[src/rtl/bht_update_sched.sv]
// Branch history table of 2-bit saturating counters behind one shared port.
// Fetch lookups take priority; resolved-branch updates queue in a FIFO and retire on idle port cycles.
module bht_update_sched #(
  parameter int         IDX_W      = 4,
  parameter int         FIFO_DEPTH = 4,
  parameter logic [1:0] CNT_INIT   = 2'b00
) (
  input  logic             clk,
  input  logic             reset,
  input  logic             clear,
  input  logic             lkp_valid,
  input  logic [IDX_W-1:0] lkp_idx,
  output logic             lkp_pred,
  output logic             lkp_pred_valid,
  input  logic             upd_valid,
  input  logic [IDX_W-1:0] upd_idx,
  input  logic             upd_taken,
  output logic             upd_ready,
  output logic             busy
);

  localparam int ENTRIES = 2 ** IDX_W;
  localparam int PTR_W   = $clog2(FIFO_DEPTH);
  localparam int CNT_W   = PTR_W + 1;

  typedef enum logic [1:0] {
    ST_INIT  = 2'd0,
    ST_RUN   = 2'd1,
    ST_CLEAR = 2'd2
  } state_t;

  state_t           r_state;
  logic [IDX_W-1:0] r_walk_ptr;
  logic [PTR_W-1:0] r_rd_ptr;
  logic [PTR_W-1:0] r_wr_ptr;
  logic [CNT_W-1:0] r_count;
  logic [1:0]       r_tbl      [ENTRIES];
  logic [IDX_W-1:0] r_fifo_idx [FIFO_DEPTH];
  logic             r_fifo_tkn [FIFO_DEPTH];

  state_t           w_state_nx;
  logic [CNT_W-1:0] w_count_nx;
  logic             w_run;
  logic             w_lkp;
  logic             w_clr;
  logic             w_push;
  logic             w_pop;
  logic [IDX_W-1:0] w_head_idx;
  logic             w_head_tkn;
  logic [1:0]       w_head_cnt;
  logic             w_ready_nx;
  logic             w_busy_nx;

  function automatic logic [1:0] f_sat_step(input logic [1:0] cnt, input logic taken);
    logic [1:0] res;
    if (taken) begin
      res = (cnt == 2'd3) ? 2'd3 : cnt + 2'd1;
    end else begin
      res = (cnt == 2'd0) ? 2'd0 : cnt - 2'd1;
    end
    return res;
  endfunction

  // Port arbitration, queue bookkeeping and next-state decode.
  always_comb begin
    w_run      = (r_state == ST_RUN);
    w_lkp      = w_run & lkp_valid;
    w_clr      = w_run & clear;
    // A push coinciding with clear is dropped along with the rest of the queue.
    w_push     = upd_valid & upd_ready & ~clear;
    w_pop      = w_run & ~lkp_valid & ~clear & (r_count != '0);
    w_head_idx = r_fifo_idx[r_rd_ptr];
    w_head_tkn = r_fifo_tkn[r_rd_ptr];
    w_head_cnt = r_tbl[w_head_idx];

    case (r_state)
      ST_INIT, ST_CLEAR: w_state_nx = (&r_walk_ptr) ? ST_RUN : r_state;
      ST_RUN:            w_state_nx = clear ? ST_CLEAR : ST_RUN;
      default:           w_state_nx = ST_INIT;
    endcase

    if (w_clr) begin
      w_count_nx = '0;
    end else begin
      case ({w_push, w_pop})
        2'b10:   w_count_nx = r_count + {{(CNT_W-1){1'b0}}, 1'b1};
        2'b01:   w_count_nx = r_count - {{(CNT_W-1){1'b0}}, 1'b1};
        default: w_count_nx = r_count;
      endcase
    end

    w_ready_nx = (w_state_nx == ST_RUN) && (w_count_nx < CNT_W'(FIFO_DEPTH));
    w_busy_nx  = (w_state_nx != ST_RUN) || (w_count_nx != '0);
  end

  // Control state, queue pointers and registered outputs.
  always_ff @(posedge clk or negedge reset) begin
    if (!reset) begin
      r_state        <= ST_INIT;
      r_walk_ptr     <= '0;
      r_rd_ptr       <= '0;
      r_wr_ptr       <= '0;
      r_count        <= '0;
      lkp_pred       <= 1'b0;
      lkp_pred_valid <= 1'b0;
      upd_ready      <= 1'b0;
      busy           <= 1'b1;
    end else begin
      r_state <= w_state_nx;
      if (!w_run) begin
        r_walk_ptr <= r_walk_ptr + {{(IDX_W-1){1'b0}}, 1'b1};
      end else if (w_clr) begin
        r_walk_ptr <= '0;
      end else begin
        r_walk_ptr <= r_walk_ptr;
      end
      if (w_clr) begin
        r_rd_ptr <= '0;
        r_wr_ptr <= '0;
      end else begin
        if (w_push) r_wr_ptr <= r_wr_ptr + {{(PTR_W-1){1'b0}}, 1'b1};
        if (w_pop)  r_rd_ptr <= r_rd_ptr + {{(PTR_W-1){1'b0}}, 1'b1};
      end
      r_count        <= w_count_nx;
      lkp_pred_valid <= w_lkp;
      if (w_lkp) lkp_pred <= r_tbl[lkp_idx][1];
      upd_ready      <= w_ready_nx;
      busy           <= w_busy_nx;
    end
  end

  // Update queue storage; contents are meaningless outside [rd_ptr, wr_ptr).
  always_ff @(posedge clk) begin
    if (w_push) begin
      r_fifo_idx[r_wr_ptr] <= upd_idx;
      r_fifo_tkn[r_wr_ptr] <= upd_taken;
    end
  end

  // Counter table: init/clear walk outside RUN, read-modify-write of the queue head in RUN.
  always_ff @(posedge clk) begin
    if (!w_run) begin
      r_tbl[r_walk_ptr] <= CNT_INIT;
    end else if (w_pop) begin
      r_tbl[w_head_idx] <= f_sat_step(w_head_cnt, w_head_tkn);
    end
  end

endmodule

[config.mk]
export PLATFORM = ihp-sg13g2
export DESIGN_NAME = bht_update_sched
export DESIGN_NICKNAME = d
export VERILOG_FILES = /design/src/rtl/bht_update_sched.sv
export SDC_FILE = /design/constraint.sdc
export NUM_CORES = 1
export LEC_CHECK = 0
export BUFFER_PORTS_ARGS = -buffer_cell sg13g2_buf_2
export CAP_MARGIN = 20
export CORE_MARGIN = 35
export CORE_UTILIZATION = 61
export CTS_CLUSTER_DIAMETER = 120
export DETAILED_ROUTE_END_ITERATION = 6
export PLACE_DENSITY = 0.87
export SYNTH_ARGS = -nofsm -noshare
export SYNTH_HDL_FRONTEND = slang
export SYNTH_SLANG_ARGS = --single-unit
[constraint.sdc]
create_clock -name clk -period 1.9 [get_ports clk]
set_input_delay 0.285 -clock clk [delete_from_list [all_inputs] [get_ports clk]]
set_output_delay 0.285 -clock clk [all_outputs]
set_load 0.02 [all_outputs]
==> summary.md, run 1 <==
| Metric | Value |
|---|---|
| Count leader, synth | dfrbpq_1 |
| CP Max Fanout | 8 |
| H-tree depth | 4 |
| Number of remaining DRC errors | 0 |
| Share of cells above drive strength 1 | slightly below 9% |
| Global-route wire length before repair | approximately 19 mm |
| Post-Layout Cell Count | around 460 |
| Clock buffer depth | 2 |
| Initial DRC count | between 150 and 200 |
| Final Critical Period | between 1.5 and 2 ns |
| PwrDens | between 700 and 800 nW/µm² |
| WS Path Type | reg2reg |
| GPL Wtd Cong | between 0.4 and 0.5 |
| Crit end category | flip-flop |
| Area growth syn-to-layout | 12.09% |
| # rows | 27 |
| Setup WS pre-CTS | just over 0.04 ns |
| Register area share after synthesis | 48.33% |
| Post-layout util | a little under three quarters |
| Post-synthesis mux area share | roughly 17% |
| DRT antenna net count | 0 |
| Final Hold Violating Endpoints | 0 |
| Max-fanout violation count | 1 |
| CTS clk-pin slew, worst paths | roughly 0.030 ns |
| Syn Std Cell Area | 6995 µm² |
| GRT Total Usage | under 10% |
| Area fraction in compound gates after synthesis | 10.81% |
| DRT Wirelength | about 12 mm |
| Xor and xnor fraction of the mapped netlist area | about 1.7% |
| Pin count of the biggest net entering global routing | 17 |
| Failing checks | max-fanout violations |
| Final-report max-slew violation count | 0 |
| Starting Density | around 64% |
| Wire length per cell | between 20 and 30 µm |
| Yosys warns | 1 |
| Data required, critical path | around 2.1 ns |
| Skew-Pair Late Insertion Delay | between 0.3 and 0.4 ns |
| Highest Clock Rate | 567.3 MHz |
| Main flop type after synthesis | dfrbpq_1 |
| Setup ws final | 0.1372 ns |
| RSZ-0062 raised after global routing | false |
| Initial antenna violation count | 0 |
| Final period utilization | a little over 90% |
| CTS tree | done |
| Routed wl Metal3 | approximately 5.2 mm |
| GRT busiest layer | Metal2 |
| Combinational family with the most area after synthesis | multiplexers |
| Final instance area | 7840 µm² |
| Vias in the first global route | approximately 3,000 |
| Worst slew margin | approximately 83% |
| Max cap viols | 0 |
| Post-Place Cells | approximately 430 |
| Core Region | 10,920 µm² |
| Status | finished, violations left |
| Die area | around 31,000 µm² |
| Ports | 18 |
| PortBufs | 17 |
| Die Width | approximately 180 µm |
| Avg Cell Area, Syn | around 19 µm² |
| Drt pass-1 iters | 4 |
| GR Layer Usage Metal4 | less than 1% |
| Synth top cells by count | dfrbpq_1 (69), nor2_1 (37), mux2_1 (32) |
| Hold Path Class | in2reg |
| Drt via density | ~6.5 |
| Detailed-route via count | around 3,000 |
| DP Wirelength | ~9.4 mm |
| Worst setup SP type | flip-flop |
| Area after DPL | around 7400 µm² |
| Die H | about 180 µm |
| Metal2 WL | 6.503 mm |
| Metal4 wire len | between 500 and 600 µm |
| Register bit count reported by yosys | 69 |
| Area share of and/or/nand/nor cells after synthesis | between 10% and 20% |
| Fin Clk Skew | approximately 0.0046 ns |
| Total CTS buffers | 17 |
| # diodes | 0 |
| Pleak | around 240 nW |
| Synth top area share | 48.33% |
| Synth top area cells | dfrbpq_1 (48%), mux4_1 (8.7%), mux2_1 (8.3%) |
| Worst ir drop on vdd | about 26,000 µV |
| Grt Metal3 use | 8.235% |
| Grt ovf | 0 |
| CTS Hold Bufs | 0 |
| Nets | 463 |
| Root Driver | buf_4 |
| Setup violators final | 0 |
| Setup TNS | 0 ns |
| Cells after synthesis | 359 |
| Worst EP arrival | about 2.0 ns |
| Synth cell types | 31 |
| Yosys top cell by area | dfrbpq_1 |
| Slew @ Worst Pin | ~0.42 ns |
| Grt Metal2 use | 14.27% |
| # Taps | 0 |
| Clock sinks | 69 |
-- state kept, by name, indices dropped and copies added (netlist names) --
signal	cells
r_tbl	32
r_fifo_idx	16
r_fifo_tkn	4
r_walk_ptr	4
r_count	3
r_rd_ptr	2
r_state	2
r_wr_ptr	2
busy	1
lkp_pred	1
lkp_pred_valid	1
upd_ready	1
-- path summary, 6_finish.rpt --
check	start	to	slack [ns]	cells past startpoint
min	lkp_valid	lkp_pred_valid	0.15	2
max reg2reg	r_rd_ptr[0]	r_tbl[13][0]	0.14	8
min in group asynchronous	reset	r_wr_ptr[0]	0.18	1
max	r_rd_ptr[0]	r_tbl[13][0]	0.14	8
min reg2reg	r_tbl[4][0]	r_tbl[4][0]	0.29	2
max in group asynchronous	reset	r_state[1]	1.42	2
-- critical path, stage by stage (launching register included) --
cell,delay (ns)
dfrbpq_2,0.25
mux4_1,0.28
buf_8,0.10
mux4_1,0.23
a22oi_1,0.10
a22oi_1,0.12
nand3b_1,0.17
buf_1,0.18
a221oi_1,0.17
-- report_power, final --
part           internal (mW)  switching (mW)  total [mW]
combinational          0.809           0.867        1.68
clock                  0.652           0.417        1.07
sequential              2.66           0.241        2.90
total                   4.12            1.53        5.65
-- placed cells by master (no fill, tap or decap), drive strengths merged, types with 6 or more instances in the layout --
master  count
inv        33
tiehi      52
o21ai       6
and2       20
nand3b      8
nor2       37
nand2b      7
buf        64
a22oi       9
a221oi     26
nand2      23
a21oi      18
mux4       16
mux2       32
dfrbpq     69
-- final cells by class --
class | count | area (µm²)
Fill cell | 471 | 3084
Inverter | 22 | 119.8
Multi-Input combinational cell | 240 | 3112
Timing Repair Buffer | 47 | 397.4
Clock buffer | 17 | 391.9
Clock inverter | 11 | 59.88
Sequential cell | 69 | 3382
Tie cell | 52 | 377.4
-- metal layers --
metal,vias to the layer above,part of all wire [%]
Metal3,115,42
Metal4,3,4.7
Metal2,1360,53
Metal1,1489,-
Metal5,-,0.12
-- cell families (layout without fill, tap and decap cells) --
family,count (synthesis),after routing
xor gates and xnor gates,8,8
muxes,48,48
and+or+nand+nor,120,120
DFF,69,69
other,1,52
buffers and inverters,49,97
AOI/OAI and AO/OA,64,64
-- stage by stage --
| stage | hold slack, ns | power, mW |
|---|---|---|
| global route | 0.1269 | 5.899 |
| global placement | 0.2814 | 4.471 |
| detailed placement | 0.2838 | 4.552 |
| finish | 0.1548 | 5.648 |
| CTS | 0.1345 | 5.621 |
| floorplan | 0.2661 | 4.304 |
-- what timing repair did --
action                     CTS  global route
gates resized for setup      0             1
setup endpoints to repair    0            24
setup buffers                0             4
No activity file was read; power rests on OpenSTA's default activity.
==> run 2, diff against run 1 <==
Settings changed: CORE_ASPECT_RATIO set to 0.9.
==> run 2 against run 1 <==
  * The flow still finishes with violations (max-fanout violations)
  * Sequential power barely moved
  * Register-to-register slack is essentially flat
  * Non-clock buffer count unchanged
  * Wire length is 2.9% higher
==> summary.md, run 2 (synthesized netlist as in run 1, its figures left out) <==
| Metric | Value |
|---|---|
| # diodes | 0 (unchanged) |
| Worst slew margin | 85.23% (was 83.45%) |
| Filler Cell Count | 485 (was 471) |
| Max cap viols | 0 (unchanged) |
| Hold Path Class | in2reg (unchanged) |
| Highest Clock Rate | 562.7 MHz (was 567.3 MHz) |
| Number of remaining DRC errors | 0 (unchanged) |
| Worst R2R Setup Slack | 0.12 ns (was 0.14 ns) |
| Die H | 171.6 µm (was 177.1 µm) |
| Metal4 wire len | 394 µm (was 577 µm) |
| Area growth syn-to-layout | 11.96% (was 12.09%) |
| Drt via density | 6.428 (was 6.478) |
| Worst EP arrival | 1.96 ns (was 1.95 ns) |
| Most common cell after layout, fill and taps aside | dfrbpq_1 (unchanged) |
| Skew-Pair Late Insertion Delay | 0.33 ns (was 0.34 ns) |
| Data required, critical path | 2.08 ns (was 2.09 ns) |
| Area after DPL | 7348 µm² (was 7356 µm²) |
| Die Width | 182.9 µm (was 177.1 µm) |
| Clock sinks | 69 (unchanged) |
| Status | finished, violations left (unchanged) |
| Total CTS buffers | 17 (unchanged) |
| # rows | 26 (was 27) |
| Drt pass-1 iters | 4 (unchanged) |
| Final Hold Violating Endpoints | 0 (unchanged) |
| Critical Path Most Common Cell | mux4_1 |
| Setup WS pre-CTS | 0.08723 ns (was 0.04060 ns) |
| GRT Total Usage | 5.490% (was 5.484%) |
| Post-Place Cells | 428 (was 426) |
| Wire length per cell | 27.60 µm (was 26.82 µm) |
| Max-fanout violation count | 1 (unchanged) |
| # Taps | 0 (unchanged) |
| Share of cells above drive strength 1 | 9.389% (was 8.734%) |
| Final-report max-slew violation count | 0 (unchanged) |
| Nets | 463 (unchanged) |
| Worst setup SP type | flip-flop (unchanged) |
| Crit-path cells | mux4_1, buf_4, mux4_1, mux2_1, or3_1, nand3b_1, buf_1, a221oi_1 (was mux4_1, buf_8, mux4_1, a22oi_1, a22oi_1, nand3b_1, buf_1, a221oi_1) |
| Clock buffer depth | 2 (unchanged) |
| Final Critical Period | 1.777 ns (was 1.763 ns) |
| Global-route wire length before repair | 19.63 mm (was 19.43 mm) |
| Metal2 WL | 6.920 mm (was 6.503 mm) |
| WHS Path Cells | 2 (unchanged) |
| Setup TNS | 0 ns (unchanged) |
| Grt ovf | 0 (unchanged) |
| Most frequent cells in the layout | dfrbpq_1 (68), tiehi (52), nor2_1 (37), inv_1 (33), mux2_1 (32) (unchanged) |
| Largest regs | r_tbl: 32 flops, r_fifo_idx: 16 flops (unchanged) |
| Slew @ Worst Pin | 0.3704 ns (was 0.4150 ns) |
| DP Wirelength | 9.878 mm (was 9.441 mm) |
| Core Region | 11,090 µm² (was 10,920 µm²) |
| Routed wl Metal3 | 5.319 mm (was 5.189 mm) |
| CP Max Fanout | 8 (unchanged) |
| GPL Wtd Cong | 0.4614 (was 0.4688) |
| Die area | 31,380 µm² (was 31,360 µm²) |
| Fin Clk Skew | 0.002795 ns (was 0.004646 ns) |
| Post-Layout Cell Count | 458 (unchanged) |
| Vias in the first global route | 2,968 (was 2,970) |
| Largest register FFs | 32 (unchanged) |
| Detailed-route via count | 2,944 (was 2,967) |
| Setup violators final | 0 (unchanged) |
| Pin count of the biggest net entering global routing | 17 (unchanged) |
| Initial DRC count | 218 (was 167) |
| Pleak | 252.2 nW (was 240.3 nW) |
| Crit end category | flip-flop (unchanged) |
| Final instance area | 7831 µm² (was 7840 µm²) |
| Slowest CP cell | mux4_1 (unchanged) |
| Ports | 18 (unchanged) |
| CTS clk-pin slew, worst paths | 0.03 ns (about the same) |
| Failing checks | max-fanout violations (unchanged) |
| PortBufs | 17 (unchanged) |
| Worst ir drop on vdd | 10,320 µV (was 26,430 µV) |
| CTS tree | done (unchanged) |
| Root Driver | buf_4 (unchanged) |
| DRT antenna net count | 0 (unchanged) |
| Final period utilization | 93.53% (was 92.78%) |
| Slowest stage delay, CP | 0.29 ns (was 0.28 ns) |
| PwrDens | 719.9 nW/µm² (was 720.4 nW/µm²) |
| WS Path Type | reg2reg (unchanged) |
| Starting Density | 63.09% (was 64.03%) |
| Setup ws final | 0.1229 ns (was 0.1372 ns) |
| DRT Wirelength | 12.64 mm (was 12.29 mm) |
| H-tree depth | 4 (unchanged) |
| Initial antenna violation count | 0 (unchanged) |
| Biggest register | r_tbl (unchanged) |
| Worst Reg2Reg Path Length in Cells | 8 (unchanged) |
| RSZ-0062 raised after global routing | false (unchanged) |
[run 2: what timing repair did]
| item | in CTS | in global routing |
|---|---|---|
| hold buffers | 0 | 0 |
| endpoints found under the setup margin | 0 | 16 |
| setup buffers | 0 | 2 |
| resized for setup | 0 | 5 |
[run 2: path summary, 6_finish.rpt]
path,start,endpoint
worst max register to register,r_rd_ptr[0],r_tbl[3][0]
max in group asynchronous,reset,r_state[0]
worst max-delay path,r_rd_ptr[0],r_tbl[3][0]
worst min-delay path,lkp_valid,lkp_pred_valid
min in group asynchronous,reset,r_count[1]
worst min register to register,r_tbl[4][0],r_tbl[4][0]
[run 2: metrics by stage]
step	utilization, %	hold slack, ns	power (mW)
2_1_floorplan	-	0.2661	4.304
4_1_cts	70.36	0.1398	5.604
5_1_grt	70.64	0.1311	5.882
3_3_place_gp	66.28	0.2831	4.432
6_report	70.64	0.1601	5.638
3_5_place_dp	66.28	0.3026	4.535
[run 2: final cells by class]
type | instances | area [µm²] | share of cell area, %
clock buffer | 17 | 391.9 | 5.005
clock inverter | 11 | 59.88 | 0.7646
inverter | 22 | 119.8 | 1.529
multi-input combinational | 240 | 3112 | 39.74
sequential | 69 | 3382 | 43.19
tie | 52 | 377.4 | 4.819
timing repair buffer | 47 | 388.3 | 4.958
[run 2: critical path: cells and delay by family (launching register included)]
family | cells | cell delay, ns
AO/OA/AOI/OAI | 1 | 0.19
AND/OR/NAND/NOR | 2 | 0.25
flip-flops | 1 | 0.23
buffers and inverters | 2 | 0.32
multiplexers | 3 | 0.64
[run 2: per-layer routing]
metal   share of wire [%]  vias up  global-route usage [%]
Metal5              0.047        -                       0
Metal4                3.1        4                 0.09919
Metal1                  -     1496                       -
Metal2                 55     1356                   14.23
Metal3                 42       88                   8.332
[run 2: power breakdown]
| part | total (mW) | internal, mW | switching (mW) |
|---|---|---|---|
| sequential | 2.90 | 2.66 | 0.236 |
| clock | 1.05 | 0.651 | 0.402 |
| combinational | 1.69 | 0.806 | 0.880 |
==> run 3, diff against run 2 <==
Settings changed: CORE_UTILIZATION 61 to 66, PLACE_DENSITY 0.87 to 0.93.
Clock period 1.9 ns to 2.3 ns, I/O delays scaled along.
==> run 3 against run 2 <==
  * The flow still finishes with violations (max-fanout violations)
  * Sequential power decreased by 17%
  * Utilization grew 5.4 points
  * Fmax decreased by 15%
  * Design area shrank 0.86%
  * Setup slack improved by 0.093 ns
  * Critical path depth stayed put
  * Wire length fell by 2.3%
==> summary.md, run 3 (synthesized netlist as in run 1, its figures left out) <==
| Metric | Value |
|---|---|
| Status | finished, violations left (unchanged) |
| Failing checks | max-fanout violations (unchanged) |
| Final Hold Violating Endpoints | 0 (unchanged) |
| Biggest register | r_tbl (unchanged) |
| Worst setup SP type | flip-flop (unchanged) |
| Area growth syn-to-layout | 11.00% (was 11.96%) |
| Setup violators final | 0 (unchanged) |
| Pleak | 202.5 nW (was 252.2 nW) |
| WS Path Type | reg2reg (unchanged) |
| Hold path start | lkp_valid (unchanged) |
| Setup WS pre-CTS | 0.2344 ns (was 0.08723 ns) |
| Pin count of the biggest net entering global routing | 17 (unchanged) |
| # diodes | 0 (unchanged) |
| Initial DRC count | 218 (unchanged) |
| Global-route wire length before repair | 19.48 mm (was 19.63 mm) |
| Worst ir drop on vdd | 4753 µV (was 10,320 µV) |
| Filler Cell Count | 400 (was 485) |
| Crit end category | flip-flop (unchanged) |
| GPL Wtd Cong | 0.4788 (was 0.4614) |
| H-tree depth | 4 (unchanged) |
| DRT Wirelength | 12.35 mm (was 12.64 mm) |
| Reg area | 3380 µm² (was 3382 µm²) |
| Worst EP arrival | 2.27 ns (was 1.96 ns) |
| Largest regs | r_tbl: 32 flops, r_fifo_idx: 16 flops (unchanged) |
| Grt ovf | 0 (unchanged) |
| Crit path launch | r_rd_ptr[0] (unchanged) |
| Most common cell after layout, fill and taps aside | dfrbpq_1 (unchanged) |
| DRT antenna net count | 0 (unchanged) |
| Slew @ Worst Pin | 0.3492 ns (was 0.3704 ns) |
| CTS Hold Bufs | 0 (unchanged) |
| Setup ws final | 0.2164 ns (was 0.1229 ns) |
| Final period utilization | 90.59% (was 93.53%) |
| Final instance area | 7764 µm² (was 7831 µm²) |
| Hold Path Class | in2reg (unchanged) |
| Post-CTS Setup Bufs | 0 (unchanged) |
| Clock buffer depth | 2 (unchanged) |
| Initial antenna violation count | 0 (unchanged) |
| Skew-Pair Late Insertion Delay | 0.34 ns (was 0.33 ns) |
| Largest register FFs | 32 (unchanged) |
| Area after DPL | 7312 µm² (was 7348 µm²) |
| Vias in the first global route | 2,952 (was 2,968) |
| CTS resizes | 0 (unchanged) |
| Max cap viols | 0 (unchanged) |
| Core Region | 10,210 µm² (was 11,090 µm²) |
| CP Max Fanout | 8 (unchanged) |
| Detailed-route via count | 2,992 (was 2,944) |
| Max-fanout violation count | 1 (unchanged) |
| Die Width | 178.5 µm (was 182.9 µm) |
| Highest Clock Rate | 479.9 MHz (was 562.7 MHz) |
| PwrDens | 595.6 nW/µm² (was 719.9 nW/µm²) |
| # Taps | 0 (unchanged) |
| Ports | 18 (unchanged) |
| Clock sinks | 69 (unchanged) |
| Drt via density | 6.634 (was 6.428) |
| Drt pass-1 iters | 4 (unchanged) |
| GRT Total Usage | 5.682% (was 5.490%) |
| PortBufs | 17 (unchanged) |
| Fin Clk Skew | 0.004516 ns (was 0.002795 ns) |
| Starting Density | 68.53% (was 63.09%) |
| Root Driver | buf_4 (unchanged) |
| Wire length per cell | 27.38 µm (was 27.60 µm) |
| Data required, critical path | 2.49 ns (was 2.08 ns) |
| CTS clk-pin slew, worst paths | 0.03 ns (about the same) |
| Most frequent cells in the layout | dfrbpq_1 (69), tiehi (52), nor2_1 (37), inv_1 (33), mux2_1 (32) (was dfrbpq_1 (68), tiehi (52), nor2_1 (37), inv_1 (33), mux2_1 (32)) |
| Number of remaining DRC errors | 0 (unchanged) |
| Final Critical Period | 2.084 ns (was 1.777 ns) |
| # rows | 25 (was 26) |
| RSZ-0062 raised after global routing | false (unchanged) |
| Share of cells above drive strength 1 | 8.204% (was 9.389%) |
| Die area | 29,930 µm² (was 31,380 µm²) |
| CTS tree | done (unchanged) |
| DP Wirelength | 9.330 mm (was 9.878 mm) |
| Multi-input logic area | 3112 µm² (unchanged) |
| Setup TNS | 0 ns (unchanged) |
| Total CTS buffers | 17 (unchanged) |
| Worst slew margin | 86.07% (was 85.23%) |
| Die H | 167.7 µm (was 171.6 µm) |
| Final-report max-slew violation count | 0 (unchanged) |
| Worst r2r src | r_rd_ptr[0] (unchanged) |
| Nets | 456 (was 463) |
## run 3: per-stage QoR
step | std cells | utilization, % | power (mW) | hold slack [ns]
floorplan | 410 | - | 3.555 | 0.2661
global placement | 423 | 71.64 | 3.639 | 0.2892
detailed placement | 423 | 71.64 | 3.719 | 0.2919
CTS | 451 | 76.07 | 4.610 | 0.2066
global route | 451 | 76.07 | 4.820 | 0.1936
finish | 451 | 76.07 | 4.624 | 0.2203
## run 3: routing by layer
layer,vias to the layer above,global-route usage [%],routed length [µm]
Metal3,132,8.589,5061
Metal1,1474,-,-
Metal4,6,0.07263,698
Metal5,-,0,12
Metal2,1380,14.64,6577
## run 3: path summary, 6_finish.rpt
| check | to | slack, ns | depth (start not counted) |
|---|---|---|---|
| worst max register to register | r_tbl[0][0] | 0.22 | 8 |
| worst max-delay path | r_tbl[0][0] | 0.22 | 8 |
| min in group asynchronous | r_rd_ptr[1] | 0.24 | 1 |
| worst min-delay path | lkp_pred_valid | 0.22 | 2 |
| worst min register to register | r_tbl[8][0] | 0.30 | 2 |
| max in group asynchronous | r_walk_ptr[2] | 1.78 | 2 |
## run 3: final cells by class
cell class,instances,share of cell area (%)
clock buffer,17,5.048
clock inverter,11,0.7712
inverter,22,1.542
multi-input combinational,240,40.08
sequential,69,43.54
tie,52,4.861
timing repair buffer,40,4.160
## run 3: worst max-delay path: stages, from the launching register on
cell and delay, ns:
dfrbpq_1 0.36, mux4_1 0.42, buf_1 0.14, mux4_1 0.21, a22oi_1 0.08, a22oi_1 0.12
nand3b_1 0.23, buf_1 0.21, a221oi_1 0.18
## run 3: power breakdown
part / internal, mW / total (mW) / switching, mW
registers: 2.20 / 2.40 / 0.200
clock network: 0.538 / 0.875 / 0.337
logic: 0.641 / 1.35 / 0.710
total: 3.38 / 4.62 / 1.25
